===== src/rtl/arm_verilog_serial_out.sv =====
// Transmit-only serial output buffer: latches a 7-bit address and 8-bit data word on Go
// and sends them MSB-first as a framed two-wire stream (start, 15 clocked bits, stop).
module arm_verilog_serial_out (
   output logic       OutD,
   output logic       OutC,
   input  logic [7:0] D,
   input  logic [6:0] A,
   input  logic       Go,
   input  logic       clk_in,
   input  logic       reset_n
);

   typedef enum logic [1:0] {
      ST_IDLE  = 2'd0,
      ST_START = 2'd1,
      ST_SHIFT = 2'd2,
      ST_STOP  = 2'd3
   } state_t;

   state_t      state_r;
   logic [14:0] shift_r;
   logic [3:0]  cnt_r;
   logic        phase_r;

   // Frame sequencer; outputs are registered and reflect the state handled at each edge.
   always_ff @(posedge clk_in) begin
      if (!reset_n) begin
         state_r <= ST_IDLE;
         shift_r <= 15'd0;
         cnt_r   <= 4'd0;
         phase_r <= 1'b0;
         OutD    <= 1'b1;
         OutC    <= 1'b1;
      end else begin
         case (state_r)
            ST_IDLE: begin
               OutD    <= 1'b1;
               OutC    <= 1'b1;
               phase_r <= 1'b0;
               if (Go) begin
                  shift_r <= {A, D};
                  cnt_r   <= 4'd0;
                  state_r <= ST_START;
               end else begin
                  state_r <= ST_IDLE;
               end
            end
            ST_START: begin
               OutD    <= 1'b0;
               OutC    <= 1'b1;
               phase_r <= 1'b0;
               cnt_r   <= 4'd0;
               state_r <= ST_SHIFT;
            end
            ST_SHIFT: begin
               // Data only moves in the low phase so it is stable across the OutC rise.
               if (!phase_r) begin
                  OutC    <= 1'b0;
                  OutD    <= shift_r[14];
                  phase_r <= 1'b1;
               end else begin
                  OutC    <= 1'b1;
                  phase_r <= 1'b0;
                  shift_r <= {shift_r[13:0], 1'b0};
                  if (cnt_r == 4'd14) begin
                     cnt_r   <= 4'd0;
                     state_r <= ST_STOP;
                  end else begin
                     cnt_r   <= cnt_r + 4'd1;
                  end
               end
            end
            ST_STOP: begin
               OutD <= 1'b0;
               if (!phase_r) begin
                  OutC    <= 1'b0;
                  phase_r <= 1'b1;
               end else begin
                  OutC    <= 1'b1;
                  phase_r <= 1'b0;
                  state_r <= ST_IDLE;
               end
            end
            default: begin
               OutD    <= 1'b1;
               OutC    <= 1'b1;
               phase_r <= 1'b0;
               state_r <= ST_IDLE;
            end
         endcase
      end
   end

endmodule


===== config.mk =====
export PLATFORM = ihp-sg13g2
export DESIGN_NAME = arm_verilog_serial_out
export DESIGN_NICKNAME = d
export VERILOG_FILES = /design/src/rtl/arm_verilog_serial_out.sv
export SDC_FILE = /design/constraint.sdc
export NUM_CORES = 1
export LEC_CHECK = 0
export BUFFER_PORTS_ARGS = -buffer_cell sg13g2_buf_4
export CAP_MARGIN = 20
export CORE_ASPECT_RATIO = 0.7
export CORE_MARGIN = 24
export CORE_UTILIZATION = 39
export CTS_BUF_LIST = sg13g2_buf_4 sg13g2_buf_8
export DETAILED_ROUTE_END_ITERATION = 10
export PLACE_DENSITY = 0.67
export SLEW_MARGIN = 20
export SYNTH_ARGS = -nofsm -noshare
export SYNTH_HDL_FRONTEND = slang
export SYNTH_SLANG_ARGS = --single-unit

===== constraint.sdc =====
create_clock -name clk_in -period 0.8 [get_ports clk_in]
set_input_delay 0.12 -clock clk_in [delete_from_list [all_inputs] [get_ports clk_in]]
set_output_delay 0.12 -clock clk_in [all_outputs]
set_load 0.02 [all_outputs]

==> results.md <==
- The run finished, with violations left.
- The checks that failed: negative setup slack.
- The first global-routing pass estimated between 6000 and 7000 µm of wire.
- The number of buffers added by the clock tree synthesis step is 5.
- The power density over the cells is ~840 nW/µm².
- The xor/xnor share of the synthesized area is 0%.
- The clock drives 24 sinks.
- The congestion estimate from routability-driven global placement came to 0.4767.
- TritonCTS built the clock tree.
- CTS placed an instance of sg13g2_buf_4 at the clock tree root.
- In this run the tightest slew margin relative to its limit is slightly above 90%.
- Dividing the detail-routed via count by the number of cells gives between 5 and 6.
- By startpoint and endpoint, the worst setup path is classified as reg -> reg.
- During tapcell insertion the tool placed 0 well taps.
- The peak ir drop on the vdd network is between 8 and 9 mV.
- The max-capacitance violation count is 0.
- The count of final max-slew check failures is 0.
- The detailed-routed wire length on Metal3 is between 1500 and 2000 µm.
- The total setup violations reported at the end of the flow is 19.
- In this run the tool buffered the top-level ports with 19 buffer cells.
- The analysis attributes to net switching a power of 0.5112 mW.
- The total congestion overflow after global routing is 0.
- The wire length after detailed routing is 4104 µm.
- The worst-case setup margin in the final layout is -114.1 ps.
- The smallest clock period supported by the final layout is computed as 914.1 ps.
- The number of cells produced by synthesis is ~130.
- The part of the total power dissipated in the clock network is between 10% and 20%.
- After synthesis, the netlist uses 26 different library cells.
- The synthesized design contains 24 register bits.
- Derived from the worst setup path, the maximum achievable clock frequency is 1.094 GHz.
- The final standard cell area without fillers is 3268 µm².
- The count of endpoints failing hold in the final timing report was 0.
- The type of element launching the critical path is a flop.
- The sum of routed wire segments on Metal2 is ~2300 µm.
- Per report_power, the sequential group accounts for a little under two thirds of the total.
- The total area inside the core boundary comes to between 6000 and 7000 µm².
- Summing all placed instances gives a cell area of 3021 µm².
- The area enclosed by the die boundary is 16,640 µm².
- The switching portion of total power is 18.51%.
- Before antenna repair, the detailed router went through 4 iterations.
- A synthesized cell averages 19.15 µm².
- The worst path uses 114.3% of the clock period.
- The count of boundary I/O pins is 20.
- The starting utilization of the core area is between 40 and 50%.
- The leakage dissipation is between 200 and 250 nW.
- The top cell types in the final layout, fill and taps aside, are 26 x sg13g2_buf_4, 24 x sg13g2_tiehi, 21 x sg13g2_dfrbpq_1.
- After detailed routing, the Metal4 layer carries 123 µm of wire.
- The floorplan has 17 rows.
- Along the worst path, the maximum fanout reaches 7.
- The die height is approximately 120 µm.
- Setup repair after global routing could not meet its margin everywhere.
- The overall track demand over capacity in global routing is roughly 3.4%.
- The library cell used most frequently in the layout, excluding fill and tap cells, is sg13g2_buf_4.
- Clock-pin slew was measured on the worst setup and hold paths at about 50 ps.
- Data on the critical path is required at its endpoint by 870 ps.
- The routed layout has 1,071 vias.
- The largest total area in the synthesized netlist belongs to sg13g2_dfrbpq_1.
- The share of cells above drive strength 1 is 38.57%.
- The top-area cell type share of the netlist area is 46.52%.
- From left edge to right edge, the die measures 144.2 µm.
- At the worst endpoint, the arrival time is 980 ps.
- The growth of design area from synthesis to finish is 29.29%.
- For the worst-skew pair, the clock arrives at the later sink with an insertion delay of 190 ps.
- The cell-internal power is 2.250 mW.
- Summed over all nets, the half-perimeter wirelength after detailed placement is 3148 µm.
- The dominant combinational cell family by area after synthesis is simple AND/OR/NAND/NOR gates.
- For this run, the number of Yosys warnings is 1.
- The longest clock path from root to sink contains 2 buffers.
- The initial antenna violation count is 0.
- The number of inserted diodes is 0.
- The synthesized area is 2527 µm².
- After synthesis, the cell types taking the most area are sg13g2_dfrbpq_1 47%, sg13g2_mux2_1 11%, sg13g2_a21oi_2 5.7%.
- The worst min-delay path class is in -> reg.
- Per report_power, the combinational group accounts for 17.9% of the total.
- In the synthesized netlist, mux cells make up a little over a tenth of the area.
- The antenna violation net count after detailed routing is 0.
- For this run, design rule violations remaining after detail routing come to 0.
- The pin count of the biggest net entering global routing is 9.
- The maximum clock skew at final layout is 1.035 ps.
- The detailed router finished its first iteration with between 40 and 50 violations.
- The share of synthesized area occupied by flip-flops and latches is 46.52%.
- At the end of the flow, the number of nets in the layout was 227.
- Fill cells in the final layout number between 300 and 400.
- The endpoint type of the worst setup path is a flop.
- The via count of the first global-routing pass is about 1,100.
- The number of max-fanout violations in the final report is 0.
- The transition time of the tightest slew-check pin is 174.7 ps.
- The completed layout was analyzed and its total power is 2.761 mW.
- The H-tree was split into 2 levels.
- The basic-gate share of the synthesized area counting and, or, nand and nor cells is 20.60%.
- The synthesized netlist devotes 14.00% of its cell area to compound gates.
- The routed length per instance is ~20 µm.
per-layer routing:
metal	vias up	share of wire, %	global-route usage [%]
Metal1	601	-	-
Metal2	443	56	8.467
Metal3	27	41	5.600
Metal4	0	3.0	0
Metal5	-	0	0
final timing paths:
check / startpoint / to / slack (ps) / cells after the start
hold reg to reg: shift_r[7] / shift_r[7] / 300 / 2
hold / removal: reset_n / OutD / 80 / 2
setup / recovery: state_r[1] / shift_r[1] / -110 / 5
setup reg to reg: state_r[1] / shift_r[1] / -110 / 5
power groups by stage:
stage	Combinational (mW)	Sequential, mW	Clock (mW)
global route	0.536	1.76	0.580
floorplan	0.350	1.77	0
finish	0.494	1.75	0.516
CTS	0.442	1.75	0.533
detailed placement	0.433	1.77	0
global placement	0.425	1.77	0
worst max-delay path: stages, from the launching register on:
cell and delay (ps):
sg13g2_dfrbpq_2 210, sg13g2_nand2b_1 100, sg13g2_a21o_2 190, sg13g2_buf_4 110, sg13g2_nand2b_1 100, sg13g2_a21oi_2 80
cell type report:
| type | instances | area [µm²] | share of cell area, % |
|---|---|---|---|
| inverters | 5 | 29.03 | 0.8884 |
| repair buffers | 53 | 616.9 | 18.88 |
| clock buffers | 5 | 72.58 | 2.221 |
| flip-flops and latches | 24 | 1181 | 36.15 |
| clock inverters | 3 | 16.33 | 0.4997 |
| multi-input cells | 96 | 1178 | 36.04 |
| tie cells | 24 | 174.2 | 5.330 |
cell families after synthesis:
group,count (synthesis)
simple gates,49
compound gates,32
flops,24
mux,15
buf+inv,11
other cells,1
flip-flops by register name, indices dropped and copies added (netlist names):
signal and count:
phase_r 1, shift_r 15, OutC 1, cnt_r 4, state_r 2, OutD 1
stage by stage:
stage,util (%),setup TNS [ps],worst slack (ps),std cells,hold WS (ps)
final,52.97,-1502,-114.1,210,81.70
after global routing,52.97,-2341,-162.0,210,77.50
after CTS,50.85,-1382,-96.47,202,77.09
after detailed placement,48.97,-1311,-99.83,192,282.1
after global placement,48.97,-727.7,-49.77,192,279.0
after floorplan,-,-118.0,-14.75,155,184.3
cells in the mapped netlist, drive strengths merged:
cell type / instances
a21o: 1
a21oi: 23
a22oi: 2
and2: 2
and3: 1
and4: 1
buf: 6
dfrbpq: 24
inv: 5
mux2: 15
nand2: 17
nand2b: 16
nand3b: 1
nand4: 1
nor2: 4
nor2b: 1
nor3: 3
o21ai: 6
or2: 2
tiehi: 1
what timing repair did:
action	4_1_cts	5_1_grt
hold buffers	0	0
endpoints found under the setup margin	19	22
resized for setup	3	14
setup buffers	2	8
pin swaps	3	9
(Power assumes the default switching activity.)
